==> src/rtl/multicycle_control.sv <==
// Main control FSM for the 16-bit multicycle processor: sequences fetch/decode/
// execute/memory/writeback, drives datapath controls and counts retired instructions.
module multicycle_control (
    input  logic        clock,
    input  logic        reset,
    input  logic        run,
    input  logic [5:0]  opcode,
    input  logic        mem_ready,
    output logic        pc_write,
    output logic        pc_write_cond,
    output logic        i_or_d,
    output logic        mem_read,
    output logic        mem_write,
    output logic        ir_write,
    output logic        mem_to_reg,
    output logic        reg_dst,
    output logic        reg_write,
    output logic        alu_src_a,
    output logic [1:0]  alu_src_b,
    output logic [1:0]  alu_op,
    output logic [1:0]  pc_source,
    output logic [3:0]  state,
    output logic        instr_done,
    output logic        illegal_op,
    output logic [15:0] instr_count
);

    localparam logic [5:0] OP_R    = 6'b000000;
    localparam logic [5:0] OP_LW   = 6'b100011;
    localparam logic [5:0] OP_SW   = 6'b101011;
    localparam logic [5:0] OP_BEQ  = 6'b000100;
    localparam logic [5:0] OP_ADDI = 6'b001000;
    localparam logic [5:0] OP_J    = 6'b000010;

    typedef enum logic [3:0] {
        S_IDLE     = 4'd0,
        S_FETCH    = 4'd1,
        S_DECODE   = 4'd2,
        S_MEMADR   = 4'd3,
        S_MEMREAD  = 4'd4,
        S_MEMWB    = 4'd5,
        S_MEMWRITE = 4'd6,
        S_EXECUTE  = 4'd7,
        S_ALUWB    = 4'd8,
        S_BRANCH   = 4'd9,
        S_ADDIEX   = 4'd10,
        S_ADDIWB   = 4'd11,
        S_JUMP     = 4'd12
    } state_e;

    state_e      state_r;
    state_e      next_state_s;
    state_e      exit_state_s;
    logic [15:0] count_r;

    // Where an instruction goes once it retires or is rejected: run is only looked at here and in IDLE
    assign exit_state_s = run ? S_FETCH : S_IDLE;

    // State register
    always_ff @(posedge clock or negedge reset) begin
        if (!reset) begin
            state_r <= S_IDLE;
        end else begin
            state_r <= next_state_s;
        end
    end

    // Retired-instruction counter, wraps naturally at 16 bits
    always_ff @(posedge clock or negedge reset) begin
        if (!reset) begin
            count_r <= 16'h0000;
        end else if (instr_done) begin
            count_r <= count_r + 16'd1;
        end
    end

    // Next-state and state-decoded datapath controls
    always_comb begin
        next_state_s  = state_r;
        pc_write      = 1'b0;
        pc_write_cond = 1'b0;
        i_or_d        = 1'b0;
        mem_read      = 1'b0;
        mem_write     = 1'b0;
        ir_write      = 1'b0;
        mem_to_reg    = 1'b0;
        reg_dst       = 1'b0;
        reg_write     = 1'b0;
        alu_src_a     = 1'b0;
        alu_src_b     = 2'b00;
        alu_op        = 2'b00;
        pc_source     = 2'b00;
        instr_done    = 1'b0;
        illegal_op    = 1'b0;
        case (state_r)
            S_IDLE: begin
                if (run) begin
                    next_state_s = S_FETCH;
                end else begin
                    next_state_s = S_IDLE;
                end
            end
            S_FETCH: begin
                mem_read  = 1'b1;
                alu_src_b = 2'b01;
                // IR load and PC+1 commit only in the cycle memory delivers the word
                ir_write  = mem_ready;
                pc_write  = mem_ready;
                if (mem_ready) begin
                    next_state_s = S_DECODE;
                end else begin
                    next_state_s = S_FETCH;
                end
            end
            S_DECODE: begin
                alu_src_b = 2'b11;
                case (opcode)
                    OP_LW, OP_SW: next_state_s = S_MEMADR;
                    OP_R:         next_state_s = S_EXECUTE;
                    OP_BEQ:       next_state_s = S_BRANCH;
                    OP_ADDI:      next_state_s = S_ADDIEX;
                    OP_J:         next_state_s = S_JUMP;
                    default: begin
                        illegal_op   = 1'b1;
                        next_state_s = exit_state_s;
                    end
                endcase
            end
            S_MEMADR: begin
                alu_src_a = 1'b1;
                alu_src_b = 2'b10;
                if (opcode == OP_LW) begin
                    next_state_s = S_MEMREAD;
                end else begin
                    next_state_s = S_MEMWRITE;
                end
            end
            S_MEMREAD: begin
                mem_read = 1'b1;
                i_or_d   = 1'b1;
                if (mem_ready) begin
                    next_state_s = S_MEMWB;
                end else begin
                    next_state_s = S_MEMREAD;
                end
            end
            S_MEMWB: begin
                reg_write    = 1'b1;
                mem_to_reg   = 1'b1;
                instr_done   = 1'b1;
                next_state_s = exit_state_s;
            end
            S_MEMWRITE: begin
                mem_write = 1'b1;
                i_or_d    = 1'b1;
                if (mem_ready) begin
                    instr_done   = 1'b1;
                    next_state_s = exit_state_s;
                end else begin
                    next_state_s = S_MEMWRITE;
                end
            end
            S_EXECUTE: begin
                alu_src_a    = 1'b1;
                alu_op       = 2'b10;
                next_state_s = S_ALUWB;
            end
            S_ALUWB: begin
                reg_write    = 1'b1;
                reg_dst      = 1'b1;
                instr_done   = 1'b1;
                next_state_s = exit_state_s;
            end
            S_BRANCH: begin
                alu_src_a     = 1'b1;
                alu_op        = 2'b01;
                pc_write_cond = 1'b1;
                pc_source     = 2'b01;
                instr_done    = 1'b1;
                next_state_s  = exit_state_s;
            end
            S_ADDIEX: begin
                alu_src_a    = 1'b1;
                alu_src_b    = 2'b10;
                next_state_s = S_ADDIWB;
            end
            S_ADDIWB: begin
                reg_write    = 1'b1;
                instr_done   = 1'b1;
                next_state_s = exit_state_s;
            end
            S_JUMP: begin
                pc_write     = 1'b1;
                pc_source    = 2'b10;
                instr_done   = 1'b1;
                next_state_s = exit_state_s;
            end
            default: begin
                // Unused codes 13-15: everything stays low and the FSM recovers to IDLE
                next_state_s = S_IDLE;
            end
        endcase
    end

    assign state       = state_r;
    assign instr_count = count_r;

endmodule

==> config.mk <==
export PLATFORM = ihp-sg13g2
export DESIGN_NAME = multicycle_control
export DESIGN_NICKNAME = d
export VERILOG_FILES = /design/src/rtl/multicycle_control.sv
export SDC_FILE = /design/constraint.sdc
export NUM_CORES = 1
export LEC_CHECK = 0
export BUFFER_PORTS_ARGS = -buffer_cell sg13g2_buf_2
export CORE_MARGIN = 17
export CORE_UTILIZATION = 42
export DETAILED_ROUTE_END_ITERATION = 8
export PLACE_DENSITY = 0.7
export SYNTH_ARGS = -nofsm -noshare
export SYNTH_HDL_FRONTEND = slang
export SYNTH_SLANG_ARGS = --single-unit
==> constraint.sdc <==
create_clock -name clock -period 1.36 [get_ports clock]
set_input_delay 0.272 -clock clock [delete_from_list [all_inputs] [get_ports clock]]
set_output_delay 0.272 -clock clock [all_outputs]
set_load 0.01 [all_outputs]
Word-level counts from Yosys, hierarchy flattened. Cells that the tools add are included.

Bits in registers: 20. Bits in latches: 0. RAM bits: 0. Memory bits (read-only): 0. Input port bits: 10. Output and inout bits: 38. Word-level logic and storage cells: 55. Memories: 0.

Add/sub/neg operators: 1. $mul: 0. Div/mod/pow operators: 0. Order comparisons: 0. Equal/unequal tests: 17. Shifts and indexed selects: 0. Multiplexer cells: 24. Bitwise operators: 0. Reductions and logical operators: 11.

Operators by type and width (count): $pmux 4 s8 (1); $eq 4x4->1 const B (5); $pmux 4 s5 (1); $add 16x1->16 const B (1); $eq 4x3->1 const B (4); $mux 1 (14); $eq 6x6->1 const B (2); $reduce_or 6->1 (2); $eq 4x2->1 const B (2); $pmux 2 s2 (2); $reduce_or 2->1 (4); $eq 6x2->1 const B (1); $eq 6x3->1 const B (1); $eq 6x4->1 const B (1); $logic_not 6->1 (1); $pmux 2 s3 (1); $reduce_or 5->1 (1); $eq 4x1->1 const B (1); $logic_not 4->1 (1); $mux 2 (2); $mux 4 (1); $pmux 1 s2 (2); $reduce_or 4->1 (1); $reduce_or 3->1 (1).

Depth between registers and ports, before layout. Gate-level depths: netlist (run 1).

Word-level depth: 4. Gate-level depth with buffers: 8. Mapped depth without buffers: 5.

Least setup slack after synthesis (run 1). No wires, ideal clock.

Path type: reg2reg. From: register state_r[1] (netlist: state[1]). To: register count_r[3] (netlist: instr_count[3]). Setup time: 123 ps. Arrival time: 1065 ps. Data required time: 1237 ps. Setup slack: 172 ps. Stages on the path, launching flop included: 9. Buffers on the path: 3. Clock period less this slack: 1188 ps. Path through: dfrbpq_1 buf_8 nand2b_2 nor2b_1 a221oi_1 buf_2 buf_8 nand3_1 xnor2_1.

Longest elaborated chain between the ends: 3. Elaborated cells between the ends (all ways): 8. Those cells by class: 6 x eq/ne; 1 x mux; 1 x reduce/logical.

Ends and longest elaborated chain: start, declared (RTL line 51) `state_e state_r;`; start signal, assigned (RTL line 64) `state_r <= next_state_s;`; $eq 4x4->1 / $eq 4x3->1 (equally long branches) (RTL line 95) `case (state_r)`; $reduce_or 5->1 (no line); $pmux 1 s2 (*) (RTL line 95); end signal, assigned (RTL line 73) `count_r <= count_r + 16'd1;`; end, declared (RTL line 54) `logic [15:0] count_r;`.

Every way passes the cells marked *; elsewhere a longest branch is shown, timed or not. A chain may end at the register's enable or synchronous reset.

Worst setup path in the final report (run 1).
From: register state_r[2] (netlist: state[2]). To: output port pc_write.

Longest elaborated chain between the ends: 2. Elaborated cells between the ends (all ways): 3. Those cells by class: 2 x eq/ne; 1 x mux.

Ends and longest elaborated chain: $eq 4x4->1 / $eq 4x1->1 (equally long branches) (RTL line 95); $pmux 1 s2 (*) (RTL line 95); end, declared (RTL line 9) `output logic pc_write,`.

Marks and branches as above.

==> summary.md, run 1 <==
* run status: complete, no violations
* number of hold buffers added after cts: 0
* clock buffers created by TritonCTS: 5
* kind of path behind the tightest hold check: flip-flop to flip-flop
* PwrDens: 746.3 nW/um2
* # nets final: 220
* most used standard cells in the synthesized netlist: 20 x sg13g2_dfrbpq_1, 17 x sg13g2_xnor2_1, 11 x sg13g2_nand3_1, 11 x sg13g2_nor2_1
* tap cell instance count: 0
* required time at the endpoint of the critical path: 1.09 ns
* largest cells by area after synthesis: sg13g2_dfrbpq_1 43%, sg13g2_xnor2_1 11%, sg13g2_nand3_1 4.4%
* portion of the clock cycle consumed by the worst path in the final layout: 94.08%
* PortBufs: 47
* R2R Path End: instr_count[7]$_DFFE_PN0P_
* height of the chip: 107.8 um
* top-area cell type share of the netlist area: 42.79%
* Syn. warnings: 1
* Setup Skew: 0.003909 ns
* total chip power: 2115 uW
* Setup Slack @ Placement: 0.08808 ns
* maximum cell stage delay along the critical path: 0.20 ns
* Worst Setup End Kind: output port
* Vias per Instance: 5.923
* combined buffer and inverter count along the critical path: 2
* leading cell type by number of instances after synthesis: sg13g2_dfrbpq_1
* Core Box Area: 5274 um2
* library cell occupying the most area in the post-synthesis netlist: sg13g2_dfrbpq_1
* remaining max-slew budget at the tightest pin: 91.47%
* worst hold path cell count: 1
* hold-critical path endpoint: instr_count[15]$_DFFE_PN0P_
* minimum period implied by the final worst setup slack: 1.279 ns
* startpoint of the worst-slack reg-to-reg timing path: state[2]$_DFF_PN0_
* Detailed Routing Iterations Pass 1: 4
* dominant register cell in the synthesized netlist: sg13g2_dfrbpq_1
* startpoint kind of the worst setup timing path: flip-flop
* netlist area before placement: 2290 um2
* number of synthesized register bits: 20
* critical path start-end classification: flip-flop to output port
* DP HPWL: 4013 um
* achievable frequency: 781.6 MHz
* diodes inserted: 0
* routed wire length: 4868 um
* root cell of the clock tree: sg13g2_buf_4
* cell with the largest stage delay on the worst path: sg13g2_or3_1
* overall die width: 107.8 um
* final hold violation count: 0
* mean instance size in the synthesized netlist: 15.47 um2
* starting utilization of the core area: 43.41%
* RePlAce Congestion: 0.5485
* worst hold margin: 0.2783 ns
* startpoint of the tightest hold check path: instr_count[15]$_DFFE_PN0P_
* number of levels in the clock H-tree: 2
* clock tree from TritonCTS: done
* average wire per cell in the routed design: 23.40 um
* vias post-DR: 1232
* fin worst setup slack: 0.08051 ns
* arrival time reported for the critical path endpoint: 1.01 ns
* total DRC errors in the routed layout: 0
* leakage power figure: 0.1662 uW
* standard-cell rows: 19
* wire length of the first global-routing pass: 7516 um
* Final Max Tran Viols: 0
* total congestion overflow: 0
* fill cell total of the finished layout: 310
* count of clock tree sinks: 20
* IO Count: 48
* layout overhead on the synthesized area: 23.77%
* number of cells on the worst reg-to-reg path: 7
* Design Area, Final: 2834 um2
* number of global-route vias before repair: 1209
* post-synthesis cell count: 148
* ratio of cells with drive above 1 in the final layout: 30.29%
* deepest clock path buffer count: 2
* share of synthesized area occupied by flip-flops and latches: 42.79%
* pins over their fanout limit: 0
* setup slack of the most critical reg-to-reg path: 0.12 ns
* antenna violations before repair: 0
* kind of cell adding the most delay to the critical path: simple AND/OR/NAND/NOR gates
* cells traversed along the worst timing path: buf_1, nand2b_1, or3_1, o21ai_1, buf_2
* clock-pin transition on the worst setup and hold timing paths: 0.04 ns
* final cell utilization of the core: 53.73%
* number of DRC violations after detailed-routing iteration 0: 112
* maxcap violations: 0
* highest ir drop seen on vdd: 4.702 mV
* CP Max Fanout: 8
* final setup vio count: 0
* post-synthesis net count: 158
* maximum number of pins on one net before global-route repair: 9
* transition time of the tightest slew-check pin: 0.2139 ns
* total die area: 11630 um2
* Cell Area, Placed: 2709 um2
* clock network latency to the later pin of the worst-skew pair: 0.19 ns
* setup repair after global routing missed its margin: yes
* overall routing resource usage: 5.970%
* DRT antenna net count: 0
* count of distinct cell types in the synthesized netlist: 29
## cells in the final DEF, fill, tap and decap left out, drive strengths merged, types with 7 or more instances in the layout
master,instances
buf,69
dfrbpq,20
xnor2,17
nor2,12
nand3,11
o21ai,10
nand2,10
nand2b,7
## kinds of logic (layout without fill, tap and decap cells)
logic type	count (synthesis)	in the layout	share of synthesized area, %
mux	1	1	0.7924
xor+xnor	18	18	11.41
compound gates	23	23	10.30
flops	20	20	42.79
buf+inv	15	75	6.102
simple gates	71	71	28.61
## what timing repair did
| item | CTS | global route |
|---|---|---|
| gates resized for setup | 1 | 5 |
| setup endpoints to repair | 2 | 11 |
| endpoints found under the hold margin | 0 | 0 |
| setup buffers | 1 | 3 |
## layout make-up
| type | count | area [um2] | area share, % |
|---|---|---|---|
| timing repair buffer | 64 | 558.8 | 19.72 |
| inverter | 6 | 32.66 | 1.152 |
| clock buffer | 5 | 72.58 | 2.561 |
| multi-input combinational | 113 | 1188 | 41.93 |
| sequential | 20 | 981.6 | 34.64 |
## through the flow
step                      cells  setup TNS [ns]
final                       208               0
after global routing        208       -0.006114
after CTS                   205               0
after detailed placement    199               0
after global placement      199               0
after floorplan             148               0
## power breakdown
| group | internal (uW) | switching (uW) |
|---|---|---|
| combinational | 373 | 429 |
| clock | 135 | 121 |
| sequential | 970 | 88.3 |
## layer usage
layer   vias to the layer above  global-route usage (%)  wire [um]
Metal1                      643                       -          -
Metal2                      538                   15.76       2451
Metal3                       51                   8.632       2090
Metal4                        0                  0.4261        326
Metal5                        -                       0          0
## sequential cells by signal, indices dropped and copies added (netlist names)
name	count
state	4
instr_count	16
## worst max-delay path by stage
stage	from	to	slack, ns	cells after the start
final	state[2]$_DFF_PN0_	pc_write	0.08	5
after detailed placement	state[3]$_DFF_PN0_	instr_count[7]$_DFFE_PN0P_	0.09	7
after global placement	state[3]$_DFF_PN0_	instr_count[15]$_DFFE_PN0P_	0.13	7
after CTS	state[2]$_DFF_PN0_	alu_src_b[1]	0.03	5
after floorplan	state[1]$_DFF_PN0_	instr_count[3]$_DFFE_PN0P_	0.17	8
after global routing	state[3]$_DFF_PN0_	alu_src_a	-0.006	7
Note: power is estimated with default switching activity, not from simulation.
==> run 2, diff against run 1 <==
Settings changed: ABC_AREA from default to 1, GPL_TIMING_DRIVEN from default to 0.
==> run 2 against run 1 <==
  * Power down 7.2%
  * Global-route usage down 0.33 points
  * Hold slack worse by 0.023 ns
==> summary.md, run 2 <==
* run status: complete, no violations
* Setup Skew: 0.002290 ns
* overall die width: 107.0 um
* height of the chip: 107.0 um
* antenna violations before repair: 0
* startpoint of the most critical setup path: state[0]$_DFF_PN0_
* number of synthesized register bits: 20
* average wire per cell in the routed design: 21.23 um
* largest cells by area after synthesis: sg13g2_dfrbpq_1 44%, sg13g2_nand2_1 8.8%, sg13g2_nor2_1 5.8%
* Vias per Instance: 5.198
* leakage power figure: 0.1445 uW
* PwrDens: 694.6 nW/um2
* total die area: 11450 um2
* number of global-route vias before repair: 1160
* count of distinct cell types in the synthesized netlist: 26
* library cell occupying the most area in the post-synthesis netlist: sg13g2_dfrbpq_1
* Worst Setup End Kind: output port
* root cell of the clock tree: sg13g2_buf_4
* Detailed Routing Iterations Pass 1: 4
* leading cell type by number of instances after synthesis: sg13g2_nand2_1
* number of levels in the clock H-tree: 2
* Clk pwr share: 13.2%
* post-synthesis cell count: 164
* routed wire length: 4714 um
* clock-pin transition on the worst setup and hold timing paths: 0.04 ns
* number of cells on the worst reg-to-reg path: 9
* starting utilization of the core area: 45.40%
* ratio of cells with drive above 1 in the final layout: 35.59%
* tap cell instance count: 0
* switching power total: 578.4 uW
* startpoint of the worst-slack reg-to-reg timing path: instr_count[0]$_DFFE_PN0P_
* required time at the endpoint of the critical path: 1.09 ns
* maxcap violations: 0
* top-area cell type share of the netlist area: 43.76%
* setup TNS: 0 ns
* commonest non-fill, non-tap cells in the layout: 50 x sg13g2_buf_2, 25 x sg13g2_nand2_1, 20 x sg13g2_inv_1, 17 x sg13g2_nor2_1, 16 x sg13g2_dfrbpq_1
* count of clock tree sinks: 20
* R2R Path End: instr_count[15]$_DFFE_PN0P_
* IO Count: 48
* setup slack of the most critical reg-to-reg path: 0.13 ns
* startpoint kind of the worst setup timing path: flip-flop
* post-synthesis net count: 174
* transition time of the tightest slew-check pin: 0.2410 ns
* netlist area before placement: 2239 um2
* PortBufs: 47
* DP HPWL: 3788 um
* arrival time reported for the critical path endpoint: 1.02 ns
* minimum period implied by the final worst setup slack: 1.292 ns
* pins over their fanout limit: 0
* Core Box Area: 4932 um2
* portion of the clock cycle consumed by the worst path in the final layout: 95.01%
* proportion of total power due to net switching: 29.48%
* internal power of the cells: 1384 uW
* Syn. warnings: 1
* dominant register cell in the synthesized netlist: sg13g2_dfrbpq_1
* # nets final: 234
* vias post-DR: 1154
* mean instance size in the synthesized netlist: 13.65 um2
* critical path start-end classification: flip-flop to output port
* clock network latency to the later pin of the worst-skew pair: 0.19 ns
* total congestion overflow: 0
* Seq pwr share: 55.2%
* DRT antenna net count: 0
* layout overhead on the synthesized area: 26.17%
* final hold violation count: 0
* CP Max Fanout: 8
* critical path endpoint: pc_write
* kind of path behind the tightest hold check: primary input to flip-flop
* most common cell after layout, fill and taps aside: sg13g2_buf_2
* final setup vio count: 0
* overall routing resource usage: 5.637%
* highest ir drop seen on vdd: 3.309 mV
* most used standard cells in the synthesized netlist: 27 x sg13g2_nand2_1, 20 x sg13g2_dfrbpq_1, 20 x sg13g2_inv_1
* share of synthesized area occupied by flip-flops and latches: 43.76%
* Final Max Tran Viols: 0
* clock buffers created by TritonCTS: 5
* diodes inserted: 0
* share of total power in combinational logic: 31.7%
* number of DRC violations after detailed-routing iteration 0: 63
* achievable frequency: 773.9 MHz
* total DRC errors in the routed layout: 0
* fill cell total of the finished layout: 290
* standard-cell rows: 18
* number of hold buffers added after cts: 0
* deepest clock path buffer count: 2
* maximum number of pins on one net before global-route repair: 9
* clock tree from TritonCTS: done
* max reg flops: 16
* remaining max-slew budget at the tightest pin: 90.39%
* wire length of the first global-routing pass: 7056 um
* total chip power: 1962 uW
* RePlAce Congestion: 0.5013
## run 2: changes by cell type after synthesis, sizes merged, moves of 4 or more
cell / delta
nand2: +21
nand2b: -4
buf: -6
nor2: +9
xnor2: -10
nor3: +4
inv: +17
and2: -6
## run 2: power by group through the flow
stage          Clock, uW  Sequential [uW]  Combinational [uW]
6_report             258             1080                 621
5_1_grt              285             1100                 684
4_1_cts              265             1080                 604
3_5_place_dp           0             1080                 598
3_3_place_gp           0             1080                 582
2_1_floorplan          0             1090                 311
## run 2: timing repair
item,4_1_cts,5_1_grt
resized for setup,2,10
setup endpoints to repair,2,14
pin swaps,1,1
setup buffers,1,1
## run 2: logic make-up (layout without fill, tap and decap cells)
kind of cell	Yosys count	count (layout)	share of synthesized area, %
AO/OA/AOI/OAI	16	16	6.562
AND/OR/NAND/NOR	92	92	35.98
buffers and inverters	26	84	7.212
flip-flops	20	20	43.76
XOR/XNOR	10	10	6.483
## run 2: layer usage
layer   global-route usage [%]  share of wire, %  routed length (um)
Metal3                   8.113                37                1758
Metal4                       0              0.72                  34
Metal2                   15.33                62                2920
Metal5                       0                 0                   0
## run 2: worst min path at each step
stage | startpoint | end | slack (ns) | depth (start not counted)
2_1_floorplan | instr_count[14]$_DFFE_PN0P_ | instr_count[14]$_DFFE_PN0P_ | 0.29 | 1
3_3_place_gp | instr_count[14]$_DFFE_PN0P_ | instr_count[14]$_DFFE_PN0P_ | 0.29 | 1
3_5_place_dp | instr_count[1]$_DFFE_PN0P_ | instr_count[1]$_DFFE_PN0P_ | 0.29 | 2
4_1_cts | run | state[0]$_DFF_PN0_ | 0.25 | 3
5_1_grt | run | state[0]$_DFF_PN0_ | 0.25 | 3
6_report | run | state[0]$_DFF_PN0_ | 0.26 | 3
## run 2: through the flow
stage | setup WS (ns) | hold WS [ns] | cell area [um2] | std cells | utilization, %
floorplan | 0.2884 | 0.2937 | 2239 | 164 | -
detailed placement | 0.06877 | 0.2901 | 2694 | 215 | 54.64
finish | 0.06787 | 0.2557 | 2825 | 222 | 57.28
global placement | 0.1510 | 0.2859 | 2665 | 211 | 54.05
global route | -0.01431 | 0.2514 | 2825 | 222 | 57.28
CTS | 0.02703 | 0.2499 | 2780 | 221 | 56.36
## run 2: cell type report
| cell class | count | area [um2] | area share (%) |
|---|---|---|---|
| Buffer | 3 | 23.59 | 0.8349 |
| Inverter | 23 | 137.9 | 4.881 |
| Sequential cell | 20 | 987.0 | 34.94 |
| Multi-Input combinational cell | 118 | 1130 | 40.01 |
| Timing Repair Buffer | 53 | 473.6 | 16.76 |
| Clock buffer | 5 | 72.58 | 2.569 |
## run 2: worst max-delay path: stages, from the launching register on
cell,delay (ns)
sg13g2_dfrbpq_2,0.24
sg13g2_nand2_2,0.10
sg13g2_nor3_2,0.13
sg13g2_inv_1,0.08
sg13g2_nor2_1,0.11
sg13g2_or2_1,0.10
sg13g2_buf_2,0.08
==> run 3, diff against run 2 <==
--- a/config.mk
+++ b/config.mk
@@ -7,10 +7,10 @@
 export LEC_CHECK = 0
 export ABC_AREA = 1
-export BUFFER_PORTS_ARGS = -buffer_cell sg13g2_buf_2
 export CORE_MARGIN = 17
 export CORE_UTILIZATION = 42
 export DETAILED_ROUTE_END_ITERATION = 8
+export DONT_BUFFER_PORTS = 1
 export GPL_TIMING_DRIVEN = 0
-export PLACE_DENSITY = 0.7
+export PLACE_DENSITY = 0.6
 export SYNTH_ARGS = -nofsm -noshare
 export SYNTH_HDL_FRONTEND = slang
==> constraint.sdc (replaced) <==
create_clock -name clock -period 1.36 [get_ports clock]
set_input_delay 0.408 -clock clock [delete_from_list [all_inputs] [get_ports clock]]
set_output_delay 0.408 -clock clock [all_outputs]
set_load 0.01 [all_outputs]
==> run 3 against run 2 <==
  * The flow now finishes with violations (negative setup slack)
  * Via count is 4.1% lower
  * Clock power down 2%
  * Wire length shrank 5.5%
  * Combinational power fell by 21%
  * Critical path type unchanged
==> summary.md, run 3 (same netlist as run 2, synthesis figures left out) <==
* run status: finished, violations left
* violated checks: negative setup slack
* CP Max Fanout: 7
* total die area: 11450 um2
* count of clock tree sinks: 20
* transition time of the tightest slew-check pin: 0.2603 ns
* overall routing resource usage: 5.563%
* IO Count: 48
* Final Max Tran Viols: 0
* total congestion overflow: 0
* leakage power figure: 0.1595 uW
* kind of cell adding the most delay to the critical path: simple AND/OR/NAND/NOR gates
* most common cell after layout, fill and taps aside: sg13g2_nand2_1
* minimum period implied by the final worst setup slack: 1.373 ns
* Core Box Area: 4932 um2
* busiest grt layer: Metal2
* maximum number of pins on one net before global-route repair: 21
* total chip power: 1872 uW
* root cell of the clock tree: sg13g2_buf_4
* setup slack of the most critical reg-to-reg path: 0.09 ns
* achievable frequency: 728.2 MHz
* cells traversed along the worst timing path: inv_4, nor3_2, nand3_1, nand4_1, buf_4
* global-route Metal2 utilization: 15.33%
* setup repair after global routing missed its margin: yes
* R2R Path End: state[0]$_DFF_PN0_
* # nets final: 198
* critical path start-end classification: flip-flop to output port
* number of global-route vias before repair: 1058
* final hold violation count: 0
* clock buffers created by TritonCTS: 5
* startpoint of the most critical setup path: state[2]$_DFF_PN0_
* number of cells on the worst reg-to-reg path: 12
* wire length of the first global-routing pass: 6933 um
* Metal4 Track Usage GR: 0%
* RePlAce Congestion: 0.5289
* Setup Skew: 0.003140 ns
* startpoint kind of the worst setup timing path: flip-flop
* pins over their fanout limit: 0
* highest ir drop seen on vdd: 10.04 mV
* standard-cell rows: 18
* PwrDens: 737.5 nW/um2
* Detailed Routing Iterations Pass 1: 4
* PortBufs: 0
* final setup vio count: 1
* maximum cell stage delay along the critical path: 0.25 ns
* DRT antenna net count: 0
* combined buffer and inverter count along the critical path: 2
* arrival time reported for the critical path endpoint: 0.97 ns
* antenna violations before repair: 0
* grt Metal3 use: 7.853%
* tap cell instance count: 0
* overall die width: 107.0 um
* Setup Slack @ Placement: -0.09124 ns
* startpoint of the worst-slack reg-to-reg timing path: state[2]$_DFF_PN0_
* total DRC errors in the routed layout: 0
* portion of the clock cycle consumed by the worst path in the final layout: 101.0%
* clock-pin transition on the worst setup and hold timing paths: 0.04 ns
* vias post-DR: 1107
* maxcap violations: 0
* deepest clock path buffer count: 2
* routed wire length: 4456 um
* Vias per Instance: 5.952
* clock tree from TritonCTS: done
* clock network latency to the later pin of the worst-skew pair: 0.18 ns
* fin worst setup slack: -0.01322 ns
* layout overhead on the synthesized area: 13.37%
* DP HPWL: 3506 um
* height of the chip: 107.0 um
* max reg flops: 16
* starting utilization of the core area: 45.40%
* cell with the largest stage delay on the worst path: sg13g2_dfrbpq_2
* number of levels in the clock H-tree: 2
* average wire per cell in the routed design: 23.96 um
* remaining max-slew budget at the tightest pin: 89.62%
* required time at the endpoint of the critical path: 0.95 ns
* critical path endpoint: instr_done
* Worst Setup End Kind: output port
* number of DRC violations after detailed-routing iteration 0: 74
* diodes inserted: 0
* kind of path behind the tightest hold check: primary input to asynchronous set/reset pin
* ratio of cells with drive above 1 in the final layout: 22.58%
* count of cell instances traversed by the critical path: 5
* commonest non-fill, non-tap cells in the layout: 23 x sg13g2_nand2_1, 18 x sg13g2_buf_1, 17 x sg13g2_inv_1, 16 x sg13g2_dfrbpq_1, 13 x sg13g2_nor2_1
## run 3: changes by cell type in the layout (fill, tap and decap cells not counted), sizes merged
cell  before  now
buf       61   25
## run 3: final cells by class
cell class                 instances  area (um2)
fill                             300        2393
multi-input combinational        118        1167
sequential                        20       987.0
inverter                          23       143.3
timing repair buffer              17       139.7
clock buffer                       5       72.58
buffer                             3       29.03
## run 3: through the flow
stage,std cells,setup TNS [ns],util [%],instance area (um2),hold slack (ns)
after floorplan,164,0,-,2239,0.2937
after global placement,164,-0.04400,45.40,2239,0.3244
after detailed placement,165,-0.1220,45.55,2246,0.3293
after CTS,176,-0.06502,49.01,2417,0.3161
after global routing,186,-0.3716,51.47,2538,0.3201
final,186,-0.01322,51.47,2538,0.3222
## run 3: where the power goes
| part | internal [uW] | switching, uW |
|---|---|---|
| clock network | 135 | 119 |
| registers | 975 | 152 |
| logic | 201 | 290 |
| total | 1310 | 561 |
## run 3: per-layer routing
layer / routed length [um] / up-vias
Metal5: 0 / -
Metal3: 1769 / 34
Metal2: 2507 / 486
Metal1: - / 587
Metal4: 178 / 0
## run 3: worst min path at each step
stage,start,end,slack (ns),depth (start not counted)
2_1_floorplan,instr_count[14]$_DFFE_PN0P_,instr_count[14]$_DFFE_PN0P_,0.29,1
3_3_place_gp,instr_count[1]$_DFFE_PN0P_,instr_count[1]$_DFFE_PN0P_,0.32,2
3_5_place_dp,instr_count[14]$_DFFE_PN0P_,instr_count[14]$_DFFE_PN0P_,0.33,1
4_1_cts,run,state[0]$_DFF_PN0_,0.32,2
5_1_grt,reset,state[2]$_DFF_PN0_,0.32,0
6_report,reset,instr_count[1]$_DFFE_PN0P_,0.32,0
## run 3: worst register-to-register path: stages, from the launching register on
cell and delay, ns:
sg13g2_dfrbpq_2 0.25, sg13g2_inv_4 0.05, sg13g2_nor3_2 0.14, sg13g2_nand3_1 0.13
sg13g2_buf_1 0.09, sg13g2_nand3_1 0.06, sg13g2_buf_1 0.08, sg13g2_buf_1 0.06
sg13g2_buf_1 0.06, sg13g2_buf_1 0.06, sg13g2_buf_1 0.07, sg13g2_o21ai_1 0.06
sg13g2_nand2_1 0.03
## run 3: timing repair
action	CTS	global route
pin swaps	4	6
setup buffers	6	10
gates cloned	0	0
resized for setup	14	11
hold buffers	0	0
setup endpoints to repair	15	16
